## config.mk

```make
export PLATFORM = ihp-sg13g2
export DESIGN_NAME = ysyx_22040237_ifu
export DESIGN_NICKNAME = d
export VERILOG_FILES = /design/src/rtl/ysyx_22040237_pkg.sv /design/src/rtl/ysyx_22040237_ifu.sv
export SDC_FILE = /design/constraint.sdc
export NUM_CORES = 1
export LEC_CHECK = 0
export BUFFER_PORTS_ARGS = -buffer_cell sg13g2_buf_2
export CORE_MARGIN = 20
export CORE_UTILIZATION = 30
export CTS_CLUSTER_SIZE = 5
export DETAILED_ROUTE_END_ITERATION = 6
export PLACE_DENSITY = 0.61
export SYNTH_ARGS = -nofsm -noshare
export SYNTH_HDL_FRONTEND = slang
export SYNTH_SLANG_ARGS = --single-unit
```

## constraint.sdc

```tcl
create_clock -name clk -period 4.49 [get_ports clk]
set_input_delay 0.898 -clock clk [delete_from_list [all_inputs] [get_ports clk]]
set_output_delay 0.898 -clock clk [all_outputs]
set_load 0.05 [all_outputs]
```

## src/rtl/ysyx_22040237_pkg.sv

```systemverilog
// Shared types and constants for the ysyx_22040237 instruction fetch unit.
package ysyx_22040237_pkg;

    localparam int unsigned IFU_XLEN     = 64;
    localparam logic [63:0] IFU_RESET_PC = 64'h8000_0000;
    localparam logic [31:0] INST_NOP     = 32'h0000_0013;

    typedef enum logic [1:0] {
        IFU_IDLE = 2'd0,
        IFU_REQ  = 2'd1,
        IFU_WAIT = 2'd2,
        IFU_HOLD = 2'd3
    } ifu_state_e;

endpackage

```

## src/rtl/ysyx_22040237_ifu.sv

```systemverilog
// Instruction fetch unit: owns the PC, fetches over req/gnt/rvalid, hands {pc, inst} to decode.
// Optional YSYX_22040237_IFU_MISALIGN_CHK_EN reports misaligned redirect targets as a fault.
module ysyx_22040237_ifu
    import ysyx_22040237_pkg::*;
#(
    parameter int unsigned     XLEN     = IFU_XLEN,
    parameter logic [XLEN-1:0] RESET_PC = XLEN'(IFU_RESET_PC)
) (
    input  logic            clk,
    input  logic            rst,
    output logic            imem_req,
    output logic [XLEN-1:0] imem_addr,
    input  logic            imem_gnt,
    input  logic            imem_rvalid,
    input  logic [31:0]     imem_rdata,
    input  logic            redirect_valid,
    input  logic [XLEN-1:0] redirect_pc,
    output logic            out_valid,
    input  logic            out_ready,
    output logic [XLEN-1:0] out_pc,
    output logic [31:0]     out_inst
`ifdef YSYX_22040237_IFU_MISALIGN_CHK_EN
    ,
    output logic            out_fault
`endif
);

    ifu_state_e      r_state;
    ifu_state_e      w_state_nxt;
    logic [XLEN-1:0] r_pc;
    logic [XLEN-1:0] w_pc_nxt;
    logic            r_drop;
    logic            w_drop_nxt;
    logic            r_imem_req;
    logic            r_out_valid;
    logic [XLEN-1:0] r_out_pc;
    logic [XLEN-1:0] w_out_pc_nxt;
    logic [31:0]     r_out_inst;
    logic [31:0]     w_out_inst_nxt;
`ifdef YSYX_22040237_IFU_MISALIGN_CHK_EN
    logic            r_fault;
    logic            w_fault_nxt;
    logic            w_misalign;

    assign w_misalign = redirect_valid && (redirect_pc[1:0] != 2'b00);
`endif

    // Next-state, PC, drop flag and output payload
    always_comb begin
        w_state_nxt    = r_state;
        w_pc_nxt       = r_pc;
        w_drop_nxt     = r_drop;
        w_out_pc_nxt   = r_out_pc;
        w_out_inst_nxt = r_out_inst;
`ifdef YSYX_22040237_IFU_MISALIGN_CHK_EN
        w_fault_nxt    = r_fault;
`endif
        case (r_state)
            IFU_IDLE: begin
                w_state_nxt = IFU_REQ;
                if (redirect_valid) w_pc_nxt = redirect_pc;
            end
            IFU_REQ: begin
                if (imem_gnt) w_state_nxt = IFU_WAIT;
                if (redirect_valid) begin
                    w_pc_nxt = redirect_pc;
                    if (imem_gnt) w_drop_nxt = 1'b1;
                end
            end
            IFU_WAIT: begin
                if (imem_rvalid) begin
                    w_drop_nxt = 1'b0;
                    if (r_drop || redirect_valid) begin
                        w_state_nxt = IFU_REQ;
                    end else begin
                        w_state_nxt    = IFU_HOLD;
                        w_out_pc_nxt   = r_pc;
                        w_out_inst_nxt = imem_rdata;
`ifdef YSYX_22040237_IFU_MISALIGN_CHK_EN
                        w_fault_nxt    = 1'b0;
`endif
                    end
                end else if (redirect_valid) begin
                    w_drop_nxt = 1'b1;
                end
                if (redirect_valid) w_pc_nxt = redirect_pc;
            end
            IFU_HOLD: begin
                if (redirect_valid) begin
                    w_pc_nxt    = redirect_pc;
                    w_state_nxt = IFU_REQ;
                end else if (out_ready) begin
                    w_pc_nxt    = r_pc + XLEN'(4);
                    w_state_nxt = IFU_REQ;
`ifdef YSYX_22040237_IFU_MISALIGN_CHK_EN
                    w_fault_nxt = 1'b0;
`endif
                end
            end
            default: w_state_nxt = IFU_IDLE;
        endcase
`ifdef YSYX_22040237_IFU_MISALIGN_CHK_EN
        // A stale response can land outside WAIT once a fault has cut the fetch short
        if (r_state != IFU_WAIT && imem_rvalid) w_drop_nxt = 1'b0;
        if (r_state != IFU_IDLE && w_misalign) begin
            w_state_nxt    = IFU_HOLD;
            w_pc_nxt       = redirect_pc;
            w_out_pc_nxt   = redirect_pc;
            w_out_inst_nxt = INST_NOP;
            w_fault_nxt    = 1'b1;
            w_drop_nxt     = ((r_state == IFU_REQ) && imem_gnt)
                          || ((r_state == IFU_WAIT) && !imem_rvalid)
                          || (r_drop && !imem_rvalid);
        end
`endif
    end

    always_ff @(posedge clk or posedge rst) begin
        if (rst) begin
            r_state     <= IFU_IDLE;
            r_pc        <= RESET_PC;
            r_drop      <= 1'b0;
            r_imem_req  <= 1'b0;
            r_out_valid <= 1'b0;
            r_out_pc    <= '0;
            r_out_inst  <= '0;
`ifdef YSYX_22040237_IFU_MISALIGN_CHK_EN
            r_fault     <= 1'b0;
`endif
        end else begin
            r_state     <= w_state_nxt;
            r_pc        <= w_pc_nxt;
            r_drop      <= w_drop_nxt;
            r_imem_req  <= (w_state_nxt == IFU_REQ);
            r_out_valid <= (w_state_nxt == IFU_HOLD);
            r_out_pc    <= w_out_pc_nxt;
            r_out_inst  <= w_out_inst_nxt;
`ifdef YSYX_22040237_IFU_MISALIGN_CHK_EN
            r_fault     <= w_fault_nxt;
`endif
        end
    end

    assign imem_req  = r_imem_req;
    assign imem_addr = r_pc;
    assign out_valid = r_out_valid;
    assign out_pc    = r_out_pc;
    assign out_inst  = r_out_inst;
`ifdef YSYX_22040237_IFU_MISALIGN_CHK_EN
    assign out_fault = r_fault;
`endif

`ifndef SYNTHESIS
    // Memory must only answer while a fetch is outstanding
    always @(posedge clk) begin
        assert (rst || !imem_rvalid || r_state == IFU_WAIT || r_drop)
            else $error("imem_rvalid with no outstanding fetch");
    end
`endif

endmodule

```

* After elaboration in Yosys (flattened, before gate mapping)
Index checks and enable logic that the tools add are counted.
** Storage, ports and cells
- Output and inout port bits :: 162
- Word-level logic and storage cells :: 41
- Flip-flop bits (word level) :: 165
- Input port bits :: 102
** Cells by class
- Multiplexer cells :: 15
- Reductions and logical operators :: 7
- $add $sub $neg :: 1
- Equal/unequal tests :: 10
- Bitwise gates (word level) :: 1
** Operators by type and width (number)
- $mux 64 :: 3
- $pmux 64 s2 :: 1
- $add 64x3->64 const B :: 1
- $mux 2 :: 5
- $pmux 2 s4 :: 1
- $eq 2x2->1 const B :: 3
- $ne 3x3->1 const B :: 2
- $eq 2x1->1 const B :: 2
- $mux 1 :: 4
- $ne 2x2->1 const B :: 2
- $reduce_and 4->1 :: 1
- $reduce_and 3->1 :: 1
- $reduce_or 3->1 :: 1
- $logic_not 2->1 :: 1
- $ne 2x1->1 const B :: 1
- $pmux 1 s2 :: 1
- $reduce_and 2->1 :: 1
- $reduce_bool 2->1 :: 1
- $logic_or 1x1->1 :: 1
- $not 1->1 :: 1

* Logic depth before layout (Yosys ltp)
Gate-level depths: netlist (run 1).
- Word-level depth :: 5
- Depth in mapped cells :: 10
- Gate-level depth less buffers :: 5

* Least setup slack after synthesis (run 1)
OpenSTA, ideal clock, no wires.
- Kind :: input-to-reg
- Start :: input redirect_valid
- End :: register r_pc[62], in the netlist imem_addr[62]
- Buffers on the path :: 2
- Library setup time :: 0.119 ns
- Cell stages on the path :: 7
- Required time :: 4.371 ns
- Arrival :: 1.781 ns
- Path slack :: 2.590 ns
- Path through :: buf_2 -> nand3b_1 -> buf_1 -> nor2_1 -> nand4_1 -> or4_1 -> nand3_1
** On the way
- Longest elaborated chain between the ends :: 2
- Elaborated cells between the ends (all ways) :: 5
- Classes of those cells :: eq/ne: 2; mux: 2; reduce/logical: 1
** Ends and longest elaborated chain
- start: declaration :: line ysyx_22040237_ifu.sv:16 : input logic redirect_valid,
- $mux 64, or another cell as far along :: line ysyx_22040237_ifu.sv:89 : if (redirect_valid) begin
- $pmux 64 s2 / $reduce_and 2->1 (equally long branches)
- end signal: assignment :: line ysyx_22040237_ifu.sv:132 : r_pc <= w_pc_nxt;
- end: declaration :: line ysyx_22040237_ifu.sv:30 : logic [XLEN-1:0] r_pc;
Several ways; a longest one is shown, not always the timed one.
A chain may end at the register's enable or synchronous reset.

* Final worst setup path (run 1)
- Start :: input redirect_valid
- End :: register r_out_inst[10], in the netlist out_inst[10]
** On the way
- Longest elaborated chain between the ends :: 3
** Ends and longest elaborated chain
- $logic_or 1x1->1 :: line ysyx_22040237_ifu.sv:73 : if (r_drop || redirect_valid) begin
- $not 1->1 (no source line)
- $reduce_and 3->1 (no source line)
- end signal: assignment :: line ysyx_22040237_ifu.sv:137 : r_out_inst <= w_out_inst_nxt;
- end: declaration :: line ysyx_22040237_ifu.sv:38 : logic [31:0] r_out_inst;
Every way passes these cells.

==> results of run 1 <==
[Yosys cell counts]
cell      number  area share (%)
a221oi_1      17             1.7
dfrbpq_1     165              55
buf_8          1            0.16
or4_1          9            0.88
buf_2         23             1.4
nor2b_1       18             1.1
xor2_1         9            0.88
or2_1          9            0.55
nand3b_1       5            0.43
nor4_2         7             1.0
and2_1        12            0.74
nand3_1       48             2.9
a22oi_1       17             1.2
and4_1        12             1.2
nand2_1       46             2.3
nor3_1        20             1.2
nand2b_1       8            0.49
mux2_1       100              12
a21oi_1       12            0.74
buf_4          6            0.59
inv_1         31             1.1
a21o_1         4            0.34
xnor2_1        9            0.88
o21ai_1       46             2.8
nand4_1       36             2.6
buf_1         39             1.9
nor2_1        30             1.5
and3_1        12             1.0
or3_1          1           0.086
nor4_1        15             1.1
nor3_2         2            0.22
[worst paths after layout]
check / from / to / slack (ns) / cells after the start
min reg2reg: r_drop / r_drop / 0.31 / 2
max in group asynchronous: rst / out_inst[27] / 2.59 / 6
max: redirect_valid / out_inst[10] / 2.23 / 8
min in group asynchronous: rst / out_pc[58] / 1.06 / 3
min: r_drop / r_drop / 0.31 / 2
max reg2reg: r_state[1] / out_inst[10] / 2.49 / 7
[final cells by class]
type	instances	area (um^2)	share of cell area, %
clock buffer	49	1500	8.05
clock inverter	5	27.2	0.146
inverter	31	169	0.903
multi-input combinational	504	5950	31.9
sequential	165	8080	43.2
timing repair buffer	341	2950	15.8
[flip-flops by register name, indices dropped and copies added (netlist names)]
signal,flops
out_pc,64
imem_addr,64
r_drop,1
imem_req,1
r_state,2
out_inst,32
out_valid,1
[power breakdown]
| group | internal (mW) | total (mW) | switching (mW) |
|---|---|---|---|
| clock network | 1.06 | 1.57 | 0.509 |
| logic | 0.447 | 1.39 | 0.947 |
| registers | 2.52 | 2.72 | 0.193 |
[worst min-delay path, delay by kind of cell (launching register included)]
kind,cells,cell delay [ns]
AOI/OAI and AO/OA,1,0.06
buffers and inverters,1,0.03
DFF,1,0.18
[stage by stage]
stage	hold slack (ns)	utilization [%]
2_1_floorplan	0.279	-
3_3_place_gp	0.292	35.3
3_5_place_dp	0.304	35.3
4_1_cts	0.313	38.4
5_1_grt	0.320	38.4
6_report	0.309	38.4
[layer usage]
layer	up-vias	wire (um)
Metal1	3544	-
Metal4	0	964
Metal2	3264	19400
Metal5	-	0
Metal3	151	19900
[logic make-up after synthesis]
family,share of synthesized area [%]
and+or+nand+nor,19.4
DFF,54.6
muxes,12.3
buffers and inverters,5.21
AOI/OAI and AO/OA,6.81
xor gates and xnor gates,1.76
==> results.py, run 1 <==
metrics = {
    "worst_setup_path": {
        "worstPathRequired_ns": 4.74,
        "crit_path_start_kind": "input pin",
        "critPathCaptureType": "flop",
        "critPathMaxStageDelay_ns": 0.30,
        "cp_common_cell": "buf_1",
        "crit_arrival_ns": 2.51,
        "crit_buf_inv": 5,
        "path_delay_family": "buffers and inverters",
        "cp_cell_sequence": "buf_2 -> nor2_1 -> and3_1 -> buf_1 -> buf_1 -> buf_1 -> buf_1 -> mux2_1",
        "slowest_stage": "and3_1",
        "path_max_fanout": 8,
        "crit_type": "in2reg",
    },
    "floorplan": {
        "die_y_um": 262,
        "core_area_um2": 48600,
        "dieArea_um2": 68700,
        "io_pins": 264,
        "dieWidth_um": 262,
        "initial_core_util_pct": 30.5,
        "tapcell.inserted": 0,
        "rows": 58,
    },
    "clock_network": {
        "hold_buffers": 0,
        "cts_setup_buffers": 0,
        "htreeDepth": 5,
        "cts_buffer_depth": 3,
        "cts_made_buffers": 49,
        "cts_tree": "built",
        "cts_resized": 0,
        "cts-root-buf": "buf_8",
        "clkTransAtPathRegs_ns": 0.03,
        "worstSkewPairLatency_ns": 0.37,
        "clock-sinks": 165,
    },
    "synthesis": {
        "ys_seq_area_share_pct": 54.6,
        "synthCells": 769,
        "avgSynthCellArea_um2": 19.3,
        "synth_area_um2": 14800,
        "ys_ff_latch": 165,
        "syn-num-nets": 871,
        "synth_cell_type_count": 31,
        "yosysWarnings": 1,
    },
    "global_route": {
        "grt.metal2_usage_pct": 17.3,
        "grt_pass1_wl_um": 58500,
        "globalRouteOverflowTotal": 0,
        "grt_use_metal3_pct": 13.4,
        "track_usage_pct": 7.60,
        "busiest_layer": "Metal2",
        "grt_max_degree": 17,
        "use_metal4_pct": 0.0504,
        "first_global_vias": 7442,
        "antenna_found_initial": 0,
    },
    "outcome": {
        "failed_checks": "fanout limit",
        "status": "complete, but fails checks",
    },
    "route": {
        "vias": 6959,
        "wire_per_inst_um": 36.7,
        "detail-route-antenna-nets": 0,
        "wl_um": 40200,
        "drc": 0,
        "vias_per_cell": 6.36,
        "firstDrtPassIters": 5,
        "drtIter0Drc": 334,
    },
    "placement": {
        "port_buffers": 263,
        "hpwlAfterDp_um": 32200,
        "place_ws_ns": 1.79,
        "globalplace.congestion": 0.568,
        "placed_area_um2": 17200,
        "dp_cells": 1041,
    },
    "timing": {
        "report.final.setup_viol": 0,
        "post-route-period-util_pct": 50.3,
        "tightest_slew_ns": 0.546,
        "period_minus_slack_ns": 2.26,
        "final-hold-violation-count": 0,
        "finalMaxSlewViolations": 0,
        "timing.fmax_mhz": 443,
        "setup_slack_ns": 2.23,
        "grt_setup_unrepaired": "no",
        "tns_ns": 0,
        "drv_fanout": 1,
        "fin_skew_ns": 0.00715,
        "slew_headroom_pct": 78.2,
    },
    "cells_and_area": {
        "fin_cells": 1095,
        "final_layout_size_suffix_gt1_share_pct": 29.4,
        "syn_to_final_growth_pct": 26.2,
        "n_antenna_cell": 0,
        "mostFrequentLayoutCell": "buf_2",
        "fillers": 3048,
        "nNetsFinal": 1194,
        "final_area_um2": 18700,
        "final_cell_mix": "264 x buf_2, 165 x dfrbpq_1, 100 x mux2_1",
    },
    "power_and_ir_drop": {
        "ir_drop_v": 0.00384,
        "power.leakage_nw": 1980,
        "powerDensity_nw_per_um2": 304,
        "p_total_mw": 5.68,
    },
    "flow_run": {
        "cap_violations": 0,
    },
    "min_path": {
        "hp-class": "reg2reg",
    },
}
Note: power is estimated with default switching activity, not from simulation.
==> run 2: changes to the inputs <==
- ABC_AREA: not set -> 1
- clock period: 4.49 -> 2.22 ns (I/O delays scaled with it)
==> results.py, run 2 <==
metrics = {
    "outcome": {
        "status": "complete, but fails checks",
        "failed_checks": "fanout limit, setup timing",
    },
    "floorplan": {
        "core_area_um2": 47100,
        "rows": 57,
        "initial_core_util_pct": 30.5,
        "tapcell.inserted": 0,
        "dieWidth_um": 259,
        "die_y_um": 259,
        "dieArea_um2": 66900,
        "io_pins": 264,
    },
    "worst_setup_path": {
        "worstPathRequired_ns": 2.47,
        "crit_arrival_ns": 2.50,
        "cp_cell_sequence": "nand2_2 -> nor3_2 -> nand4_1 -> buf_2 -> buf_2 -> nor4_2 -> nand2_2 -> nor3_2 -> nand2_2 -> nor3_2 -> nand3_1 -> buf_4 -> nor2_2 -> buf_1 -> nand4_1 -> buf_4 -> nor2_2 -> nor2_1 -> o21ai_1 -> nand2b_1 -> o21ai_1",
        "slowest_stage": "dfrbpq_2",
        "crit_type": "reg2reg",
        "crit_path_start_kind": "flop",
        "critPathCaptureType": "flop",
        "critPathMaxStageDelay_ns": 0.19,
        "path_max_fanout": 5,
    },
    "route": {
        "drc": 0,
        "drtIter0Drc": 300,
        "vias_per_cell": 5.70,
        "wl_um": 39800,
        "wire_per_inst_um": 31.0,
        "vias": 7325,
        "firstDrtPassIters": 4,
        "detail-route-antenna-nets": 0,
    },
    "synthesis": {
        "synth_cell_type_count": 27,
        "avgSynthCellArea_um2": 16.8,
        "synthFlopType": "dfrbpq_1",
        "synth.top_cell.area_share_pct": 56.3,
        "synth_area_um2": 14400,
        "muxShareOfSynthArea_pct": 4.17,
        "ys_ff_latch": 165,
        "synthTopCellsByCount": "167 x o21ai_1, 165 x dfrbpq_1, 128 x nand2_1",
        "synth.most_common_cell": "o21ai_1",
        "synth-xor-area-share_pct": 2.73,
        "yosysWarnings": 1,
        "syn-num-nets": 957,
        "synth_comb_area_leader": "compound AO/OA/AOI/OAI gates",
        "synth.area.top_cells": "dfrbpq_1 56%, o21ai_1 11%, nand2_1 6.5%",
        "synth_top_area_cell": "dfrbpq_1",
        "synthSimpleGateAreaFrac_pct": 14.5,
        "ys_seq_area_share_pct": 56.3,
        "synthCells": 855,
        "synth_compound_area_share_pct": 16.0,
    },
    "timing": {
        "timing.fmax_mhz": 444,
        "period_minus_slack_ns": 2.25,
        "report.final.setup_viol": 2,
        "final-hold-violation-count": 0,
        "tightest_slew_ns": 0.271,
        "setup_slack_ns": -0.0305,
        "post-route-period-util_pct": 101,
        "slew_headroom_pct": 89.2,
        "fin_skew_ns": 0.0227,
        "finalMaxSlewViolations": 0,
        "grt_setup_unrepaired": "yes",
        "drv_fanout": 1,
    },
    "clock_network": {
        "cts_buffer_depth": 3,
        "cts-root-buf": "buf_8",
        "worstSkewPairLatency_ns": 0.38,
        "cts_tree": "built",
        "cts_made_buffers": 49,
        "clkTransAtPathRegs_ns": 0.03,
        "hold_buffers": 0,
        "clock-sinks": 165,
        "htreeDepth": 5,
    },
    "placement": {
        "port_buffers": 263,
        "hpwlAfterDp_um": 31800,
        "globalplace.congestion": 0.559,
        "place_ws_ns": -0.162,
        "dp_cells": 1195,
    },
    "power_and_ir_drop": {
        "pwr-share-comb_pct": 29.2,
        "powerDensity_nw_per_um2": 640,
        "p_sw_share_pct": 32.2,
        "power.leakage_nw": 1850,
        "sequentialPowerShare_pct": 45.2,
        "ir_drop_v": 0.00576,
        "clkPwrFrac_pct": 25.6,
        "p_int_mw": 8.37,
        "p_sw_mw": 3.98,
    },
    "global_route": {
        "track_usage_pct": 7.67,
        "globalRouteOverflowTotal": 0,
        "grt_max_degree": 17,
        "first_global_vias": 7845,
        "antenna_found_initial": 0,
        "grt_pass1_wl_um": 58100,
    },
    "cells_and_area": {
        "mostFrequentLayoutCell": "buf_2",
        "fin_cells": 1286,
        "syn_to_final_growth_pct": 34.5,
        "n_antenna_cell": 0,
        "fillers": 2970,
        "nNetsFinal": 1385,
        "final_cell_mix": "279 x buf_2, 167 x o21ai_1, 162 x dfrbpq_1",
        "final_layout_size_suffix_gt1_share_pct": 29.6,
    },
    "min_path": {
        "hp-class": "in2reg",
    },
    "flow_run": {
        "cap_violations": 0,
    },
}
-- run 2: layer usage --
layer	vias to the layer above	track usage, %	wire length, um
Metal3	75	13.8	20300
Metal4	2	0	390
Metal5	-	0	3
Metal1	3851	-	-
Metal2	3397	17.1	19200
-- run 2: cell type report --
type	instances	area [um^2]	share of cell area, %
clock buffers	49	1500	7.79
inverters	100	553	2.87
flip-flops and latches	165	8090	41.9
multi-input cells	543	5420	28.1
clock inverters	5	27.2	0.141
repair buffers	424	3710	19.2
-- run 2: what timing repair did --
item,4_1_cts,5_1_grt
gates resized for setup,10,13
pin swaps,18,23
endpoints found under the setup margin,19,33
setup buffers,30,16
endpoints found under the hold margin,0,0
-- run 2: power by group through the flow --
stage          logic (mW)  clock network, mW  registers, mW
3_5_place_dp         3.59                  0           5.62
3_3_place_gp         3.58                  0           5.60
6_report             3.61               3.16           5.59
4_1_cts              3.62               3.20           5.59
2_1_floorplan        1.01                  0           6.90
5_1_grt              3.86               3.32           5.66
-- run 2: logic make-up (layout without fill, tap and decap cells) --
group	count (synthesis)	in the layout
xor+xnor	27	27
flops	165	165
mux	33	33
buf+inv	147	578
simple gates	245	245
compound gates	238	238
-- run 2: through the flow --
stage               util [%]  TNS [ns]  hold slack, ns  power [mW]  area [um^2]
finish                  41.0   -0.0353           0.249        12.4        19300
global route            41.0     -3.90           0.199        12.8        19300
CTS                     40.8     -1.05           0.223        12.4        19200
detailed placement      37.0     -1.32           0.281        9.20        17400
global placement        37.0    -0.113           0.278        9.18        17400
floorplan                  -     -1.21           0.278        7.91        14400
-- run 2: final timing paths --
path,start,to,slack [ns],cells after the start
max in group asynchronous,rst,imem_addr[57],1.27,5
max,imem_addr[3],imem_addr[55],-0.03,21
min,redirect_pc[0],imem_addr[0],0.25,3
min in group asynchronous,rst,imem_addr[14],0.35,2
min reg2reg,out_pc[54],out_pc[54],0.29,2
max reg2reg,imem_addr[3],imem_addr[55],-0.03,21
-- run 2: worst max-delay path: cells and delay by family, from the launching register on --
kind,cells,cell delay [ns]
buffers and inverters,5,0.55
flip-flops,1,0.19
AND/OR/NAND/NOR,14,1.24
AO/OA/AOI/OAI,2,0.15
==> run 3: changes to the inputs <==
- clock period: 2.22 -> 2.1 ns (I/O delays scaled with it)
==> results.py, run 3 (synthesis gave the netlist of run 2 again) <==
metrics = {
    "timing": {
        "hold_slack_ns": 0.218,
        "tns_ns": -0.350,
        "report.final.setup_viol": 14,
        "drv_fanout": 1,
        "tightest_slew_ns": 0.321,
        "slew_headroom_pct": 87.2,
        "grt_setup_unrepaired": "yes",
        "timing.fmax_mhz": 465,
        "post-route-period-util_pct": 102,
        "period_minus_slack_ns": 2.15,
        "setup_slack_ns": -0.0485,
        "final-hold-violation-count": 0,
        "fin_skew_ns": 0.0181,
        "finalMaxSlewViolations": 0,
    },
    "worst_setup_path": {
        "slowest_stage": "dfrbpq_2",
        "crit_type": "reg2reg",
        "critPathCaptureType": "flop",
        "critPathMaxStageDelay_ns": 0.19,
        "crit_arrival_ns": 2.41,
        "worstPathRequired_ns": 2.36,
        "r2r_slack_ns": -0.05,
        "crit_path_start_kind": "flop",
        "path_max_fanout": 3,
        "cp_cell_sequence": "nand2_2 -> nor3_2 -> nand4_1 -> buf_2 -> buf_8 -> nor4_2 -> nand2_2 -> nor3_2 -> nand2_2 -> nor3_2 -> nand3_1 -> nor2_2 -> nand4_1 -> buf_4 -> buf_8 -> o21ai_1 -> nand3_1 -> nand2b_1 -> o21ai_1",
    },
    "clock_network": {
        "cts-root-buf": "buf_8",
        "cts_buffer_depth": 3,
        "hold_buffers": 0,
        "htreeDepth": 5,
        "clkTransAtPathRegs_ns": 0.03,
        "cts_tree": "built",
        "cts_made_buffers": 49,
        "clock-sinks": 165,
        "worstSkewPairLatency_ns": 0.38,
    },
    "global_route": {
        "track_usage_pct": 7.90,
        "grt.metal2_usage_pct": 18.0,
        "first_global_vias": 8160,
        "grt_use_metal3_pct": 13.9,
        "busiest_layer": "Metal2",
        "grt_max_degree": 17,
        "grt_pass1_wl_um": 59800,
        "antenna_found_initial": 0,
        "use_metal4_pct": 0.0326,
        "globalRouteOverflowTotal": 0,
    },
    "cells_and_area": {
        "fillers": 2948,
        "final_cell_mix": "295 x buf_2, 167 x o21ai_1, 162 x dfrbpq_1",
        "n_antenna_cell": 0,
        "mostFrequentLayoutCell": "buf_2",
        "syn_to_final_growth_pct": 37.0,
        "final-seq-area_um2": 8090,
        "final_layout_size_suffix_gt1_share_pct": 31.4,
        "multi_input_comb_area_um2": 5460,
        "nNetsFinal": 1414,
        "final_area_um2": 19700,
    },
    "placement": {
        "hpwlAfterDp_um": 31900,
        "globalplace.congestion": 0.562,
        "placed_area_um2": 17600,
        "port_buffers": 263,
        "place_ws_ns": -0.117,
    },
    "route": {
        "wire_per_inst_um": 30.7,
        "firstDrtPassIters": 4,
        "drtIter0Drc": 242,
        "vias_per_cell": 5.66,
        "vias": 7445,
        "drc": 0,
        "wl_um": 40300,
        "detail-route-antenna-nets": 0,
    },
    "floorplan": {
        "core_area_um2": 47100,
        "io_pins": 264,
        "die_y_um": 259,
        "rows": 57,
        "dieWidth_um": 259,
        "initial_core_util_pct": 30.5,
        "tapcell.inserted": 0,
        "dieArea_um2": 66900,
    },
    "outcome": {
        "failed_checks": "fanout limit, setup timing",
        "status": "complete, but fails checks",
    },
    "power_and_ir_drop": {
        "ir_drop_v": 0.0117,
        "power.leakage_nw": 1830,
        "powerDensity_nw_per_um2": 669,
    },
    "min_path": {
        "hp-class": "in2reg",
    },
    "flow_run": {
        "cap_violations": 0,
    },
}
-- run 3: per-stage QoR --
step	utilization [%]	power (mW)	std cells
finish	41.8	13.1	1315
global route	41.8	13.7	1315
CTS	41.7	13.2	1330
detailed placement	37.4	9.77	1214
global placement	37.4	9.75	1212
floorplan	-	8.36	855
-- run 3: path summary, 6_finish.rpt --
path / from / to / cells past startpoint
max: imem_addr[2] / imem_addr[52] / 19
max reg2reg: imem_addr[2] / imem_addr[52] / 19
min reg2reg: out_pc[57] / out_pc[57] / 2
min in group asynchronous: rst / imem_addr[25] / 3
min: redirect_pc[0] / imem_addr[0] / 3
max in group asynchronous: rst / out_pc[43] / 5
-- run 3: repair_timing --
item / CTS / global route
gates resized for setup: 8 / 34
cloned: 0 / 0
pin swaps: 9 / 13
endpoints found under the hold margin: 0 / 0
setup endpoints to repair: 24 / 43
setup buffers: 63 / 8
-- run 3: final cells by class --
| type | count | area share [%] |
|---|---|---|
| inverters | 100 | 2.81 |
| clock inverters | 5 | 0.138 |
| flip-flops and latches | 165 | 41.1 |
| repair buffers | 453 | 20.5 |
| multi-input cells | 543 | 27.8 |
| clock buffers | 49 | 7.65 |
-- run 3: report_power, final --
| part | internal [mW] | switching [mW] | total (mW) |
|---|---|---|---|
| combinational | 1.14 | 2.75 | 3.88 |
| sequential | 5.49 | 0.413 | 5.91 |
| clock | 2.27 | 1.09 | 3.36 |
| total | 8.90 | 4.25 | 13.1 |
-- run 3: per-layer routing --
metal,part of all wire [%],up-vias,wire length (um)
Metal1,-,3915,-
Metal3,50,104,20200
Metal2,48,3424,19500
Metal5,0.015,-,6
Metal4,1.6,2,641
-- run 3: worst max-delay path, delay by kind of cell, from the launching register on --
kind	cells	cell delay, ns
simple gates	13	1.30
compound gates	2	0.13
flops	1	0.19
buf+inv	4	0.41
